==> src/rtl/mem_access.sv <==
// mem_access: memory-access stage of the 5-stage pipeline.
// Non-memory results pass to write-back with one cycle of latency. Loads and
// stores go out over a registered request/acknowledge data-memory port, and
// the upstream stages are stalled while a transaction is outstanding.
// A transaction is abandoned after ACK_TIMEOUT cycles without an acknowledge.
// Optional feature: define MEM_MISALIGN_TRAP_EN to reject misaligned half/word
// accesses with a one-cycle misaligned_o flag. When it is undefined, the low
// address bits are ignored for half/word accesses.
module mem_access #(
  parameter int unsigned ACK_TIMEOUT = 255
) (
  input  logic        clk_i,
  input  logic        reset_i,
  input  logic        valid_i,
  input  logic [31:0] alu_result_i,
  input  logic [31:0] read_data2_i,
  input  logic [4:0]  write_reg_i,
  input  logic        reg_write_i,
  input  logic        mem_read_i,
  input  logic        mem_write_i,
  input  logic [2:0]  funct3_i,
  output logic        stall_o,
  output logic        dmem_req_o,
  output logic        dmem_we_o,
  output logic [31:0] dmem_addr_o,
  output logic [3:0]  dmem_be_o,
  output logic [31:0] dmem_wdata_o,
  input  logic [31:0] dmem_rdata_i,
  input  logic        dmem_ack_i,
  output logic        wb_valid_o,
  output logic [31:0] wb_data_o,
  output logic [4:0]  wb_reg_o,
  output logic        wb_reg_write_o,
  output logic        misaligned_o,
  output logic        bus_err_o
);

  localparam logic STATE_IDLE   = 1'b0;
  localparam logic STATE_ACCESS = 1'b1;

  // Count value seen in the last ACCESS cycle before the wait is abandoned.
  localparam logic [7:0] TIMEOUT_LAST = 8'(ACK_TIMEOUT - 1);

  logic        state_q,     state_d;
  logic [7:0]  cnt_q,       cnt_d;
  logic        req_q,       req_d;
  logic        we_q,        we_d;
  logic [31:0] addr_q,      addr_d;
  logic [3:0]  be_q,        be_d;
  logic [31:0] wdata_q,     wdata_d;
  logic [1:0]  off_q,       off_d;
  logic [2:0]  funct3_q,    funct3_d;
  logic [4:0]  rd_q,        rd_d;
  logic        rw_q,        rw_d;
  logic        load_q,      load_d;
  logic        wb_valid_q,  wb_valid_d;
  logic [31:0] wb_data_q,   wb_data_d;
  logic [4:0]  wb_reg_q,    wb_reg_d;
  logic        wb_rw_q,     wb_rw_d;
  logic        err_q,       err_d;

  logic [1:0]  in_off;
  logic [3:0]  in_be;
  logic [31:0] in_wdata;
  logic [31:0] rdata_shifted;
  logic [15:0] rdata_half;
  logic [31:0] load_ext;

  // Byte-lane enables and replicated store data for the incoming access.
  always_comb begin
    in_off   = alu_result_i[1:0];
    in_be    = 4'b1111;
    in_wdata = read_data2_i;
    case (funct3_i[1:0])
      2'b00: begin
        in_be    = 4'b0001 << in_off;
        in_wdata = {4{read_data2_i[7:0]}};
      end
      2'b01: begin
        in_be    = 4'b0011 << {in_off[1], 1'b0};
        in_wdata = {2{read_data2_i[15:0]}};
      end
      default: begin
        in_be    = 4'b1111;
        in_wdata = read_data2_i;
      end
    endcase
  end

  // Select and extend the loaded byte/half using the registered offset and size.
  always_comb begin
    rdata_shifted = dmem_rdata_i >> {off_q, 3'b000};
    rdata_half    = off_q[1] ? dmem_rdata_i[31:16] : dmem_rdata_i[15:0];
    case (funct3_q)
      3'b000:  load_ext = {{24{rdata_shifted[7]}}, rdata_shifted[7:0]};
      3'b100:  load_ext = {24'h000000, rdata_shifted[7:0]};
      3'b001:  load_ext = {{16{rdata_half[15]}}, rdata_half};
      3'b101:  load_ext = {16'h0000, rdata_half};
      default: load_ext = dmem_rdata_i;
    endcase
  end

`ifdef MEM_MISALIGN_TRAP_EN
  logic mis_q, mis_d;
  logic in_misaligned;

  // Half accesses need an even address; word accesses need a 4-byte aligned one.
  always_comb begin
    in_misaligned = ((funct3_i[1:0] == 2'b01) && in_off[0]) ||
                    (funct3_i[1] && (in_off != 2'b00));
  end
`endif

  // Next-state logic: accept ops in IDLE, wait for ack or timeout in ACCESS.
  always_comb begin
    state_d    = state_q;
    cnt_d      = cnt_q;
    req_d      = req_q;
    we_d       = we_q;
    addr_d     = addr_q;
    be_d       = be_q;
    wdata_d    = wdata_q;
    off_d      = off_q;
    funct3_d   = funct3_q;
    rd_d       = rd_q;
    rw_d       = rw_q;
    load_d     = load_q;
    wb_valid_d = 1'b0;
    wb_data_d  = wb_data_q;
    wb_reg_d   = wb_reg_q;
    wb_rw_d    = wb_rw_q;
    err_d      = 1'b0;
`ifdef MEM_MISALIGN_TRAP_EN
    mis_d      = 1'b0;
`endif
    case (state_q)
      STATE_IDLE: begin
        if (valid_i) begin
          if (mem_read_i || mem_write_i) begin
`ifdef MEM_MISALIGN_TRAP_EN
            if (in_misaligned) begin
              mis_d      = 1'b1;
              wb_valid_d = 1'b1;
              wb_reg_d   = write_reg_i;
              wb_rw_d    = 1'b0;
            end else begin
`else
            begin
`endif
              state_d  = STATE_ACCESS;
              cnt_d    = 8'd0;
              req_d    = 1'b1;
              we_d     = mem_write_i;
              addr_d   = {alu_result_i[31:2], 2'b00};
              be_d     = in_be;
              wdata_d  = in_wdata;
              off_d    = in_off;
              funct3_d = funct3_i;
              rd_d     = write_reg_i;
              rw_d     = reg_write_i;
              load_d   = mem_read_i;
            end
          end else begin
            wb_valid_d = 1'b1;
            wb_data_d  = alu_result_i;
            wb_reg_d   = write_reg_i;
            wb_rw_d    = reg_write_i;
          end
        end
      end
      default: begin
        if (dmem_ack_i) begin
          // Ack wins over a timeout landing in the same cycle.
          state_d    = STATE_IDLE;
          req_d      = 1'b0;
          wb_valid_d = 1'b1;
          wb_reg_d   = rd_q;
          if (load_q) begin
            wb_data_d = load_ext;
            wb_rw_d   = rw_q;
          end else begin
            wb_rw_d   = 1'b0;
          end
        end else if (cnt_q == TIMEOUT_LAST) begin
          state_d    = STATE_IDLE;
          req_d      = 1'b0;
          err_d      = 1'b1;
          wb_valid_d = 1'b1;
          wb_reg_d   = rd_q;
          wb_rw_d    = 1'b0;
        end else begin
          cnt_d = cnt_q + 8'd1;
        end
      end
    endcase
  end

  // State and output registers; reset abandons any outstanding transaction.
  always_ff @(posedge clk_i or negedge reset_i) begin
    if (!reset_i) begin
      state_q    <= STATE_IDLE;
      cnt_q      <= 8'd0;
      req_q      <= 1'b0;
      we_q       <= 1'b0;
      addr_q     <= 32'd0;
      be_q       <= 4'd0;
      wdata_q    <= 32'd0;
      off_q      <= 2'd0;
      funct3_q   <= 3'd0;
      rd_q       <= 5'd0;
      rw_q       <= 1'b0;
      load_q     <= 1'b0;
      wb_valid_q <= 1'b0;
      wb_data_q  <= 32'd0;
      wb_reg_q   <= 5'd0;
      wb_rw_q    <= 1'b0;
      err_q      <= 1'b0;
    end else begin
      state_q    <= state_d;
      cnt_q      <= cnt_d;
      req_q      <= req_d;
      we_q       <= we_d;
      addr_q     <= addr_d;
      be_q       <= be_d;
      wdata_q    <= wdata_d;
      off_q      <= off_d;
      funct3_q   <= funct3_d;
      rd_q       <= rd_d;
      rw_q       <= rw_d;
      load_q     <= load_d;
      wb_valid_q <= wb_valid_d;
      wb_data_q  <= wb_data_d;
      wb_reg_q   <= wb_reg_d;
      wb_rw_q    <= wb_rw_d;
      err_q      <= err_d;
    end
  end

`ifdef MEM_MISALIGN_TRAP_EN
  // One-cycle misaligned-access flag.
  always_ff @(posedge clk_i or negedge reset_i) begin
    if (!reset_i) mis_q <= 1'b0;
    else          mis_q <= mis_d;
  end
  assign misaligned_o = mis_q;
`else
  assign misaligned_o = 1'b0;
`endif

  assign stall_o        = (state_q == STATE_ACCESS);
  assign dmem_req_o     = req_q;
  assign dmem_we_o      = we_q;
  assign dmem_addr_o    = addr_q;
  assign dmem_be_o      = be_q;
  assign dmem_wdata_o   = wdata_q;
  assign wb_valid_o     = wb_valid_q;
  assign wb_data_o      = wb_data_q;
  assign wb_reg_o       = wb_reg_q;
  assign wb_reg_write_o = wb_rw_q;
  assign bus_err_o      = err_q;

endmodule

==> config.mk <==
export PLATFORM = ihp-sg13g2
export DESIGN_NAME = mem_access
export DESIGN_NICKNAME = d
export VERILOG_FILES = /design/src/rtl/mem_access.sv
export SDC_FILE = /design/constraint.sdc
export NUM_CORES = 1
export LEC_CHECK = 0
export BUFFER_PORTS_ARGS = -buffer_cell sg13g2_buf_2
export CELL_PAD_IN_SITES_DETAIL_PLACEMENT = 1
export CELL_PAD_IN_SITES_GLOBAL_PLACEMENT = 2
export CORE_ASPECT_RATIO = 0.6
export CORE_MARGIN = 22
export CORE_UTILIZATION = 35
export DETAILED_ROUTE_END_ITERATION = 8
export GPL_ROUTABILITY_DRIVEN = 0
export GPL_TIMING_DRIVEN = 1
export PLACE_DENSITY = 0.84
export SLEW_MARGIN = 20
export SYNTH_ARGS = -nofsm -noshare
export SYNTH_HDL_FRONTEND = slang
export SYNTH_SLANG_ARGS = --single-unit
==> constraint.sdc <==
create_clock -name clk_i -period 1.6 [get_ports clk_i]
set_input_delay 0.24 -clock clk_i [delete_from_list [all_inputs] [get_ports clk_i]]
set_output_delay 0.24 -clock clk_i [all_outputs]
set_load 0.005 [all_outputs]
# --- Word level (Yosys, flattened, before mapping) ---
# Index checks and enable logic that the tools add are counted.
op_classes:
  addsub: 1
  multipliers: 0
  n_div: 0
  n_lt_le_gt_ge: 0
  eq_ne: 11
  n_shift: 3
  n_mux: 41
  bitwise: 1
  reduce_logical: 10
ops:
  columns: ["op", "count"]
  rows:
  - ["$mux W32", 5]
  - ["$pmux W32 S4", 1]
  - ["$pmux W32 S2", 1]
  - ["$mux W8", 5]
  - ["$shr A32 B5 Y8", 1]
  - ["$mux W5", 5]
  - ["$mux W1", 22]
  - ["$mux W16", 1]
  - ["$reduce_and A3 Y1", 3]
  - ["$add A8 B1 Y8 const B", 1]
  - ["$eq A8 B8 Y1 const B", 1]
  - ["$ne A2 B2 Y1 const B", 4]
  - ["$pmux W4 S2", 1]
  - ["$reduce_and A4 Y1", 2]
  - ["$eq A3 B3 Y1 const B", 2]
  - ["$reduce_bool A2 Y1", 2]
  - ["$shl A1 B2 Y4 const A", 1]
  - ["$shl A2 B2 Y4 const A", 1]
  - ["$eq A3 B1 Y1 const B", 1]
  - ["$logic_not A3 Y1", 1]
  - ["$ne A3 B2 Y1 const B", 1]
  - ["$eq A2 B1 Y1 const B", 1]
  - ["$logic_not A2 Y1", 1]
  - ["$ne A2 B1 Y1 const B", 1]
  - ["other kinds (2)", 2]
totals:
  ff_bits: 129
  latch_bits: 0
  ramBits: 0
  rom_bits: 0
  input_bits: 111
  output_inout_bits: 112
  word_cells: 84
  n_memories: 0

# --- Depth between registers and ports, before layout ---
# Gate-level depths: netlist of run 1.
logic_depth:
  word_depth: 5
  ltp_mapped: 8
  depth_no_buf: 5

# --- Worst setup path before layout of run 1 ---
# No wires, ideal clock.
synth_timing:
  kind: "reg-to-reg"
  from: "register cnt_q[4]"
  to: "register cnt_q[5]"
  setup_ns: 0.119
  arrival_time_ns: 0.984
  required_time_ns: 1.481
  setup_slack_ns: 0.497
  path_stages_with_launch: 7
  path_buffers: 1
  period_less_slack_ns: 1.103
  path_cell_list: "dfrbpq_1 nand4_1 nor4_2 or2_1 buf_8 mux2_1 a21o_1"
synth_between:
  elab_chain_cells: 4
  word_cells_on_any_way: 7
  classes_between: "add/sub: 1; eq/ne: 2; mux: 3; reduce/logical: 1"
synth_rtl:
  columns: ["element", "line_no", "rtl"]
  rows:
  - ["start: declaration", "45", "logic [7:0] cnt_q, cnt_d;"]
  - ["start signal: assignment", "220", "cnt_q <= cnt_d;"]
  - ["$add A8 B1 Y8", "192", "cnt_d = cnt_q + 8'd1;"]
  - ["$mux W8", "184", "end else if (cnt_q == TIMEOUT_LAST) begin"]
  - ["$mux W8", "172", "if (dmem_ack_i) begin"]
  - ["$mux W8", "136", "case (state_q)"]
# Parallel ways exist; a longest one is shown, timed or not. The select of a mux whose other input is x is not followed.
# A chain may end at the register's enable or synchronous reset.

# --- Worst setup path in the final report of run 1 ---
layout_timing:
  from: "register off_q[1]"
  to: "register wb_data_q[16], in the netlist wb_data_o[16]"
layout_between:
  elab_chain_cells: 5
  word_cells_on_any_way: 6
  classes_between: "shift: 1; mux: 5"
layout_rtl:
  columns: ["element", "line_no", "rtl"]
  rows:
  - ["start: declaration", "51", "logic [1:0] off_q, off_d;"]
  - ["start signal: assignment", "208", "off_q <= 2'd0;"]
  - ["start signal: assignment", "226", "off_q <= off_d;"]
  - ["$shr A32 B5 Y8 or $mux W16 (tied branches)", "92, 93", null]
  - ["$pmux W32 S4 (*)", "94", "case (funct3_q)"]
  - ["$mux W32 (*)", "178", "if (load_q) begin"]
  - ["$mux W32 (*)", "172", null]
  - ["$mux W32 (*)", "136", null]
  - ["end signal: assignment", "232", "wb_data_q <= wb_data_d;"]
  - ["end: declaration", "57", "logic [31:0] wb_data_q, wb_data_d;"]
# Every way passes the cells marked *; elsewhere a longest branch is shown, timed or not. The select of a mux whose other input is x is not followed.

==> impl_metrics.env, run 1 <==
export IMPL_min_from="alu_result_i[1]"
export IMPL_cts_buffers=49
export IMPL_yosysTopAreaCell="dfrbpq_1"
export IMPL_synth_comb_area_leader="compound AO/OA/AOI/OAI gates"
export IMPL_synth_mux_area_frac=0.102
export IMPL_fmax_mhz=733
export IMPL_tns_ps=0
export IMPL_violations="fanout limit"
export IMPL_cp_max_fo=8
export IMPL_maxCapViolations=0
export IMPL_p_leak_nw=1130
export IMPL_diodes=0
export IMPL_drc=0
export IMPL_io_buffers=219
export IMPL_avgSynthCellArea_sq_um=18.0
export IMPL_clk_latency_ps=360
export IMPL_fill_cells=2197
export IMPL_rsz0062_at_grt="no"
export IMPL_synthToLayoutAreaGrowth_pct=31.5
export IMPL_r2r_setup_slack_ps=240
export IMPL_yosys_area_share_simple=0.138
export IMPL_hold_viol=0
export IMPL_wl_metal3_um=16200
export IMPL_synth_cell_types=36
export IMPL_grt_max_degree=17
export IMPL_cp_required_ps=1830
export IMPL_p_per_area_nw_per_um2=799
export IMPL_routed_wl_um=33500
export IMPL_drtPass1Iterations=4
export IMPL_fin_nets=1066
export IMPL_skew_ps=5.80
export IMPL_top_layer_used="Metal4"
export IMPL_cp_arrival_ps=1590
export IMPL_synth_seq_cells=129
export IMPL_finalPower_mw=12.2
export IMPL_core_sq_um=32900
export IMPL_min_delay_worst_endpoint="off_q[1]"
export IMPL_track_usage=0.0841
export IMPL_yosysTopAreaCellShare=0.543
export IMPL_post_cts_repair_setup_buffers=0
export IMPL_antenna_found_initial=0
export IMPL_rr_endpoint="wb_data_o[16]"
export IMPL_ys_seq_area_frac=0.543
export IMPL_cp_startpoint="off_q[1]"
export IMPL_end_kind="flop"
export IMPL_drive_gt1_frac=0.310
export IMPL_start_util=0.354
export IMPL_taps=0
export IMPL_drv_fanout=1
export IMPL_ctsResizeCount=0
export IMPL_period_needed_ps=1360
export IMPL_routed_wl_metal4_um=166
export IMPL_clkTransAtPathRegs_ps=20
export IMPL_dp_hpwl_um=27400
export IMPL_die_h_um=185
export IMPL_synth_warnings=1
export IMPL_cts_max_level=5
export IMPL_vias=5627
export IMPL_synthCells=646
export IMPL_die_area_sq_um=51800
export IMPL_min_path_cells=3
export IMPL_clkSinkCount=129
export IMPL_die_w_um=279
export IMPL_synth_flop_cell="dfrbpq_1"
export IMPL_num_io_pins=223
export IMPL_tritoncts="built"
export IMPL_status="complete, but fails checks"
export IMPL_cts_root_buffer="buf_8"
export IMPL_regToRegStartpoint="off_q[1]"
export IMPL_routedWlPerCell_um=35.1
export IMPL_tightest_slew_ps=292
export IMPL_min_path_type="in -> reg"
export IMPL_ant_nets=0
export IMPL_grt_pass1_wl_um=48700
export IMPL_synth_compound_area_share=0.160
export IMPL_finalCritPeriodShare=0.853
export IMPL_routed_via_density=5.90
export IMPL_yosys_top_cells_area="dfrbpq_1 54%, mux2_1 10%, o21ai_1 6.8%, nand2_1 5.6%, a21oi_1 4.4%"
export IMPL_slew_headroom=0.884
export IMPL_critPathLaunchType="flop"
export IMPL_drtIter0Drc=207
export IMPL_rows=37
export IMPL_synthXorXnorAreaFrac=0.00374
export IMPL_critPathKind="reg -> reg"
export IMPL_ir_worst_vdd_v=0.00748
export IMPL_cts_hold_buf=0
export IMPL_cts_buffer_depth=3
export IMPL_r2r_worst_path_cells=6
export IMPL_wl_metal2_um=17200
export IMPL_grt_pass1_vias=6425
export IMPL_grt_overflow_total=0
export IMPL_slew_violations=0
export IMPL_syn_cell_area_sq_um=11600
export IMPL_setup_viol=0
==> power breakdown <==
part	internal, mW	switching, mW
registers	5.56	0.356
logic	1.06	1.08
clock network	2.96	1.23
==> worst max path at each step <==
stage | endpoint | slack (ps) | cells past startpoint
2_1_floorplan | cnt_q[5] | 500 | 6
3_3_place_gp | wb_data_o[16] | 270 | 7
3_5_place_dp | wb_data_o[25] | 240 | 6
4_1_cts | wb_data_o[16] | 250 | 7
5_1_grt | wb_data_o[25] | 100 | 7
6_report | wb_data_o[16] | 240 | 6
==> sequential cells by signal, indices dropped and copies added (netlist names) <==
| signal | cells |
|---|---|
| dmem_wdata_o | 32 |
| rd_q | 5 |
| off_q | 2 |
| rw_q | 1 |
| dmem_addr_o | 30 |
| dmem_be_o | 4 |
| wb_reg_o | 5 |
| wb_valid_o | 1 |
| stall_o | 1 |
| bus_err_o | 1 |
| cnt_q | 8 |
| load_q | 1 |
| dmem_req_o | 1 |
| dmem_we_o | 1 |
| wb_reg_write_o | 1 |
| funct3_q | 3 |
| wb_data_o | 32 |
==> Yosys cell counts (all sizes together) (2+ instances only) <==
library cell	count
a221oi	6
xor2	2
nand2b	12
mux2	65
nor2b	30
o21ai	87
inv	15
nor2	27
buf	53
nor4	3
a21o	17
nand3b	2
nand3	12
nand2	91
and2	5
a22oi	23
dfrbpq	129
nor3	3
a21oi	57
==> routing by layer <==
| layer | track usage | vias to the layer above |
|---|---|---|
| Metal4 | 0 | 0 |
| Metal1 | - | 2964 |
| Metal2 | 0.190 | 2636 |
| Metal3 | 0.150 | 27 |
| Metal5 | 0 | - |
==> placed cells by master (no fill, tap or decap), types with 2 or more instances in the layout <==
| cell | Yosys | layout |
|---|---|---|
| and2_1 | 5 | 5 |
| a21oi_1 | 56 | 56 |
| nand3b_1 | 2 | 2 |
| buf_16 | 2 | 16 |
| tielo | 1 | 3 |
| nand2_2 | 2 | 2 |
| nor2_1 | 15 | 15 |
| nand2b_1 | 12 | 12 |
| nor2_2 | 12 | 12 |
| nand3_1 | 12 | 12 |
| nor2b_1 | 29 | 29 |
| mux2_1 | 64 | 64 |
| buf_2 | 18 | 227 |
| dfrbpq_1 | 129 | 129 |
| o21ai_1 | 87 | 87 |
| nor3_1 | 3 | 3 |
| nand2_1 | 89 | 89 |
| a221oi_1 | 6 | 6 |
| buf_8 | 2 | 34 |
| inv_1 | 15 | 16 |
| a22oi_1 | 23 | 23 |
| nor4_1 | 2 | 2 |
| xor2_1 | 2 | 2 |
| buf_1 | 30 | 80 |
| a21o_1 | 17 | 17 |
==> stage by stage <==
step,instances,setup WS (ps),utilization,hold WS [ps],instance area (sq um)
after floorplan,648,497,-,270,11700
after global placement,904,269,0.419,271,13800
after detailed placement,904,237,0.419,275,13800
after CTS,954,252,0.465,51.9,15300
after global routing,954,96.8,0.465,52.5,15300
final,954,236,0.465,73.9,15300
==> cell families after synthesis <==
family	count (synthesis)
compound gates	190
simple gates	190
flops	129
buf+inv	68
mux	65
xor+xnor	3
other cells	1
==> area by class of cell <==
class	count	area, sq um	area share
inverters	15	81.6	0.00533
flip-flops and latches	129	6320	0.413
clock inverters	1	5.44	0.000356
tie cells	3	21.8	0.00142
repair buffers	309	2680	0.175
clock buffers	49	1500	0.0983
multi-input cells	448	4690	0.307
==> worst max-delay path, stage by stage (launching register included) <==
cell      delay, ps
dfrbpq_1        270
mux2_2          170
nand3_1         130
a21oi_2         220
buf_1           220
nor2_1          110
o21ai_1         100
(Power assumes the default switching activity.)
==> inputs of run 2 (changes only) <==
--- a/config.mk
+++ b/config.mk
@@ -8,3 +8,3 @@
 export BUFFER_PORTS_ARGS = -buffer_cell sg13g2_buf_2
-export CELL_PAD_IN_SITES_DETAIL_PLACEMENT = 1
+export CELL_PAD_IN_SITES_DETAIL_PLACEMENT = 2
 export CELL_PAD_IN_SITES_GLOBAL_PLACEMENT = 2
@@ -16,2 +16,3 @@
 export GPL_TIMING_DRIVEN = 1
+export HOLD_SLACK_MARGIN = 0.05
 export PLACE_DENSITY = 0.84
--- a/constraint.sdc
+++ b/constraint.sdc
@@ -3,2 +3,2 @@
 set_output_delay 0.24 -clock clk_i [all_outputs]
-set_load 0.005 [all_outputs]
+set_load 0.05 [all_outputs]
==> run 2 against run 1 <==
The run still ends with fanout limit unresolved. Via count is 1.8% higher. Sequential power hardly changed. Global-route usage grew 0.62 points. Die area did not move. Critical path depth increased by 1. Total power up 12%. Non-clock buffer count is 2 higher. Clock-buffer cell count is the same. Final cell count up 0.21%. Cell area grew 0.21%. Worst hold slack better by 7.3 ps. Core utilization up 0.099 points. Critical path type unchanged. Critical endpoint is now wb_data_o[18].
==> impl_metrics.env, run 2 (synthesized netlist as in run 1, its figures left out) <==
export IMPL_tns_ps=0
export IMPL_critPathKind="reg -> reg"
export IMPL_endpoint="wb_data_o[18]"
export IMPL_die_area_sq_um=51800
export IMPL_fmax_mhz=702
export IMPL_cts_root_buffer="buf_8"
export IMPL_setup_viol=0
export IMPL_fin_nets=1068
export IMPL_p_per_area_nw_per_um2=892
export IMPL_rsz0062_at_grt="no"
export IMPL_fill_cells=2092
export IMPL_post_cts_repair_setup_buffers=0
export IMPL_slowest_stage="dfrbpq_1"
export IMPL_end_kind="flop"
export IMPL_final_cell_mix="227 x buf_2, 129 x dfrbpq_1, 89 x nand2_1, 87 x o21ai_1, 80 x buf_1"
export IMPL_drive_gt1_frac=0.310
export IMPL_routedWlPerCell_um=37.5
export IMPL_track_usage=0.0903
export IMPL_maxCapViolations=0
export IMPL_critical_path_top_delay_family="compound AO/OA/AOI/OAI gates"
export IMPL_core_sq_um=32900
export IMPL_final_common_cell="buf_2"
export IMPL_seq_power_share=0.433
export IMPL_status="complete, but fails checks"
export IMPL_ctsResizeCount=0
export IMPL_taps=0
export IMPL_cts_buffer_depth=3
export IMPL_drv_fanout=1
export IMPL_ant_nets=0
export IMPL_routed_wl_um=35800
export IMPL_cp_arrival_ps=1650
export IMPL_cts_buffers=49
export IMPL_r2r_worst_path_cells=7
export IMPL_final_setup_worst_slack_ps=176
export IMPL_skew_ps=8.58
export IMPL_min_path_type="in -> reg"
export IMPL_internal_power_mw=9.61
export IMPL_die_h_um=185
export IMPL_slew_violations=0
export IMPL_crit_buf_inv=2
export IMPL_tightest_slew_ps=295
export IMPL_rr_endpoint="wb_data_o[18]"
export IMPL_cp_required_ps=1830
export IMPL_r2r_setup_slack_ps=180
export IMPL_cp_startpoint="funct3_q[1]"
export IMPL_grt_pass1_wl_um=52200
export IMPL_cp_max_fo=8
export IMPL_num_io_pins=223
export IMPL_slew_headroom=0.883
export IMPL_period_needed_ps=1420
export IMPL_die_w_um=279
export IMPL_cp_num_cells=7
export IMPL_drc=0
export IMPL_crit_chain="buf_1 -> nor3_1 -> o21ai_1 -> a21oi_2 -> buf_1 -> nor2_1 -> o21ai_1"
export IMPL_pwr_share_comb=0.258
export IMPL_clk_latency_ps=360
export IMPL_antenna_found_initial=0
export IMPL_diodes=0
export IMPL_io_buffers=219
export IMPL_drtPass1Iterations=4
export IMPL_vias=5727
export IMPL_hold_ws_ps=81.3
export IMPL_clkTransAtPathRegs_ps=30
export IMPL_swShare=0.297
export IMPL_finalCritPeriodShare=0.890
export IMPL_routed_via_density=5.99
export IMPL_start_util=0.354
export IMPL_synthToLayoutAreaGrowth_pct=31.8
export IMPL_clkSinkCount=129
export IMPL_power_share_clock=0.308
export IMPL_grt_pass1_vias=6604
export IMPL_drtIter0Drc=204
export IMPL_cp_slowest_stage_delay_ps=240
export IMPL_critPathLaunchType="flop"
export IMPL_rows=37
export IMPL_grt_max_degree=17
export IMPL_violations="fanout limit"
export IMPL_cts_max_level=5
export IMPL_ir_worst_vdd_v=0.00939
export IMPL_dp_hpwl_um=28900
export IMPL_finalPower_mw=13.7
export IMPL_grt_overflow_total=0
export IMPL_tritoncts="built"
export IMPL_regToRegStartpoint="funct3_q[1]"
export IMPL_hold_viol=0
export IMPL_dpl_worst_slack_ps=217
export IMPL_p_leak_nw=1190
export IMPL_p_sw_mw=4.07
==> run 2: changes by cell type in the layout (fill, tap and decap cells not counted), sizes merged <==
cell,delta
dlygate4sd3,+2
==> run 2: layout make-up <==
| class | instances | area, sq um | area share |
|---|---|---|---|
| Sequential cell | 129 | 6320 | 0.412 |
| Multi-Input combinational cell | 448 | 4690 | 0.306 |
| Timing Repair Buffer | 311 | 2710 | 0.177 |
| Clock buffer | 49 | 1500 | 0.0981 |
| Inverter | 15 | 81.6 | 0.00532 |
| Tie cell | 3 | 21.8 | 0.00142 |
| Clock inverter | 1 | 5.44 | 0.000355 |
==> run 2: worst min-delay path by stage <==
| stage | from | endpoint | slack (ps) | cells past startpoint |
|---|---|---|---|---|
| after global routing | alu_result_i[21] | dmem_addr_o[21] | 50 | 2 |
| after CTS | alu_result_i[21] | dmem_addr_o[21] | 50 | 2 |
| after detailed placement | dmem_wdata_o[31] | dmem_wdata_o[31] | 280 | 2 |
| final | write_reg_i[0] | rd_q[0] | 80 | 2 |
| after floorplan | cnt_q[3] | cnt_q[3] | 300 | 2 |
| after global placement | wb_data_o[18] | wb_data_o[18] | 270 | 2 |
==> run 2: repair_timing <==
| item | 4_1_cts | 5_1_grt |
|---|---|---|
| hold endpoints to repair | 2 | 0 |
| endpoints found under the setup margin | 0 | 0 |
| hold buffers | 2 | 0 |
==> run 2: through the flow <==
stage | util | std cells | area (sq um)
2_1_floorplan | - | 648 | 11700
3_3_place_gp | 0.419 | 904 | 13800
3_5_place_dp | 0.419 | 904 | 13800
4_1_cts | 0.466 | 956 | 15300
5_1_grt | 0.466 | 956 | 15300
6_report | 0.466 | 956 | 15300
==> run 2: metal layers <==
metal | wire (um) | vias to the layer above | GRT usage | share of wire
Metal5 | 0 | - | 0 | 0
Metal4 | 168 | 0 | 0 | 0.0047
Metal3 | 16600 | 19 | 0.154 | 0.46
Metal2 | 19000 | 2753 | 0.214 | 0.53
Metal1 | - | 2955 | - | -
==> run 2: power by group through the flow <==
| stage | clock network (mW) | registers [mW] | logic (mW) |
|---|---|---|---|
| 2_1_floorplan | 0 | 7.19 | 1.03 |
| 3_3_place_gp | 0 | 5.93 | 3.49 |
| 3_5_place_dp | 0 | 5.95 | 3.56 |
| 4_1_cts | 4.25 | 5.94 | 3.58 |
| 5_1_grt | 4.41 | 6.01 | 3.78 |
| 6_report | 4.22 | 5.93 | 3.54 |
==> inputs of run 3 (changes only) <==
--- a/config.mk
+++ b/config.mk
@@ -7,2 +7,3 @@
 export LEC_CHECK = 0
+export ABC_AREA = 1
 export BUFFER_PORTS_ARGS = -buffer_cell sg13g2_buf_2
@@ -17,3 +18,3 @@
 export HOLD_SLACK_MARGIN = 0.05
-export PLACE_DENSITY = 0.84
+export PLACE_DENSITY = 0.87
 export SLEW_MARGIN = 20
==> constraint.sdc (replaced) <==
create_clock -name clk_i -period 1.6 [get_ports clk_i]
set_input_delay 0.08 -clock clk_i [delete_from_list [all_inputs] [get_ports clk_i]]
set_output_delay 0.08 -clock clk_i [all_outputs]
set_load 0.05 [all_outputs]
==> run 3 against run 2 <==
First-iteration DRC count increased by 33%. Highest routed layer unchanged. Final cell count increased by 25%. Clock-buffer cell count unchanged. Via count increased by 22%. Clock power increased by 1%. The run still ends with fanout limit unresolved. Clock skew increased by 8.8 ps. Synthesized area increased by 3.1%. Routed wire length increased by 24%. Combinational power increased by 4%.
==> impl_metrics.env, run 3 <==
export IMPL_grt_max_degree=17
export IMPL_cts_max_level=5
export IMPL_vias=6983
export IMPL_dp_hpwl_um=30100
export IMPL_power_share_clock=0.310
export IMPL_multi_input_area_sq_um=4420
export IMPL_cp_required_ps=1850
export IMPL_cts_buffers=49
export IMPL_p_leak_nw=1130
export IMPL_critPathLaunchType="flop"
export IMPL_grt_overflow_total=0
export IMPL_synth_warnings=1
export IMPL_die_w_um=283
export IMPL_hold_viol=0
export IMPL_synthToLayoutAreaGrowth_pct=43.4
export IMPL_internal_power_mw=9.56
export IMPL_swShare=0.308
export IMPL_clk_latency_ps=380
export IMPL_die_h_um=187
export IMPL_tritoncts="built"
export IMPL_fill_cells=2076
export IMPL_seq_power_share=0.424
export IMPL_drtIter0Drc=271
export IMPL_yosysTopAreaCell="dfrbpq_1"
export IMPL_grt_pass1_vias=7885
export IMPL_cts_buffer_depth=3
export IMPL_synth_seq_cells=129
export IMPL_p_per_area_nw_per_um2=802
export IMPL_rows=37
export IMPL_routedWlPerCell_um=37.0
export IMPL_utilization=0.516
export IMPL_slew_violations=0
export IMPL_design_area_sq_um=17200
export IMPL_routed_wl_metal4_um=738
export IMPL_clkSinkCount=129
export IMPL_track_usage=0.109
export IMPL_status="complete, but fails checks"
export IMPL_yosysTopAreaCellShare=0.527
export IMPL_min_path_type="in -> reg"
export IMPL_tns_ps=0
export IMPL_finalPower_mw=13.8
export IMPL_cp_max_fo=8
export IMPL_antenna_found_initial=0
export IMPL_p_sw_mw=4.25
export IMPL_syn_cell_area_sq_um=12000
export IMPL_final_cell_mix="226 x buf_2, 191 x nand2_1, 128 x dfrbpq_1, 99 x dlygate4sd3_1"
export IMPL_final_common_cell="buf_2"
export IMPL_cp_arrival_ps=1780
export IMPL_hold_ws_ps=59.0
export IMPL_violations="fanout limit"
export IMPL_ant_nets=0
export IMPL_yosysMostFrequentCell="nand2_1"
export IMPL_slew_headroom=0.824
export IMPL_drtPass1Iterations=4
export IMPL_synth_flop_cell="dfrbpq_1"
export IMPL_maxCapViolations=0
export IMPL_io_buffers=219
export IMPL_drc=0
export IMPL_drv_fanout=1
export IMPL_ys_seq_area_frac=0.527
export IMPL_synthCells=780
export IMPL_num_io_pins=223
export IMPL_ff_latch_area_sq_um=6320
export IMPL_clkTransAtPathRegs_ps=30
export IMPL_period_needed_ps=1530
export IMPL_end_kind="flop"
export IMPL_cts_root_buffer="buf_8"
export IMPL_wl_metal2_um=24100
export IMPL_ir_worst_vdd_v=0.00942
export IMPL_finalCritPeriodShare=0.956
export IMPL_tightest_slew_ps=441
export IMPL_setup_viol=0
export IMPL_wl_metal3_um=19400
export IMPL_yosys_top_cells_area="dfrbpq_1 53%, nand2_1 12%, a21oi_1 6.7%, o21ai_1 6.0%, inv_1 4.0%"
export IMPL_grt_pass1_wl_um=65500
export IMPL_critPathKind="reg -> reg"
export IMPL_synth_cell_types=29
export IMPL_avgSynthCellArea_sq_um=15.4
export IMPL_taps=0
export IMPL_core_sq_um=33400
export IMPL_top_layer_used="Metal4"
export IMPL_drive_gt1_frac=0.273
export IMPL_fin_nets=1311
export IMPL_skew_ps=17.4
export IMPL_fmax_mhz=654
export IMPL_pwr_share_comb=0.266
export IMPL_routed_via_density=5.82
export IMPL_die_area_sq_um=53000
export IMPL_start_util=0.360
export IMPL_synth_commonest_cells="192 x nand2_1, 129 x dfrbpq_1, 88 x a21oi_1, 88 x inv_1, 79 x o21ai_1"
export IMPL_routed_wl_um=44300
export IMPL_placed_area_sq_um=14000
export IMPL_diodes=0
## run 3: critical path, cell delays in order, from the launching register on
cell	delay (ps)
dfrbpq_1	250
inv_4	40
nor3_2	120
buf_1	230
nor2_2	120
nand2_1	80
nand3_1	80
dlygate4sd3_1	390
nand2_1	40
nand2_1	50
## run 3: per-stage QoR
step | std cells | setup WS, ps
after floorplan | 782 | 469
after global placement | 1043 | 348
after detailed placement | 1043 | 321
after CTS | 1192 | 49.1
after global routing | 1199 | -20.1
final | 1199 | 69.9
## run 3: layer usage
layer | up-vias | GRT usage
Metal5 | - | 0
Metal4 | 0 | 0.00314
Metal3 | 82 | 0.174
Metal2 | 3442 | 0.272
Metal1 | 3459 | -
## run 3: cells by family (layout without fill, tap and decap cells)
group / count (synthesis) / in the layout / synth area share
simple gates: 305 / 305 / 0.204
compound gates: 194 / 194 / 0.153
mux: 7 / 7 / 0.0106
other cells: 1 / 3 / 0.000605
buf+inv: 144 / 561 / 0.105
flops: 129 / 129 / 0.527
## run 3: worst paths after layout
path	start	end	slack, ps	cells past startpoint
min in group asynchronous	reset_i	cnt_q[0]	370	2
worst max-delay path	off_q[0]	wb_data_o[0]	70	9
worst min-delay path	dmem_rdata_i[1]	wb_data_o[1]	60	5
max in group asynchronous	reset_i	dmem_be_o[3]	630	4
worst min register to register	dmem_wdata_o[3]	dmem_wdata_o[3]	290	2
worst max register to register	off_q[0]	wb_data_o[0]	70	9
## run 3: final cells by class
type,count,area share
Clock buffer,49,0.0874
Clock inverter,1,0.000316
Inverter,94,0.0322
Multi-Input combinational cell,506,0.257
Sequential cell,129,0.367
Tie cell,3,0.00127
Timing Repair Buffer,417,0.255
## run 3: what timing repair did
action / in CTS / in global routing
hold buffers: 99 / 0
setup buffers: 0 / 7
setup endpoints to repair: 0 / 6
endpoints found under the hold margin: 113 / 0
resized for setup: 0 / 4
## run 3: power groups by stage
stage               clock network [mW]  logic, mW  registers (mW)
global route                      4.44       3.94            5.92
global placement                     0       3.30            5.82
floorplan                            0       1.06            6.99
finish                            4.28       3.67            5.85
detailed placement                   0       3.39            5.84
CTS                               4.26       3.62            5.83
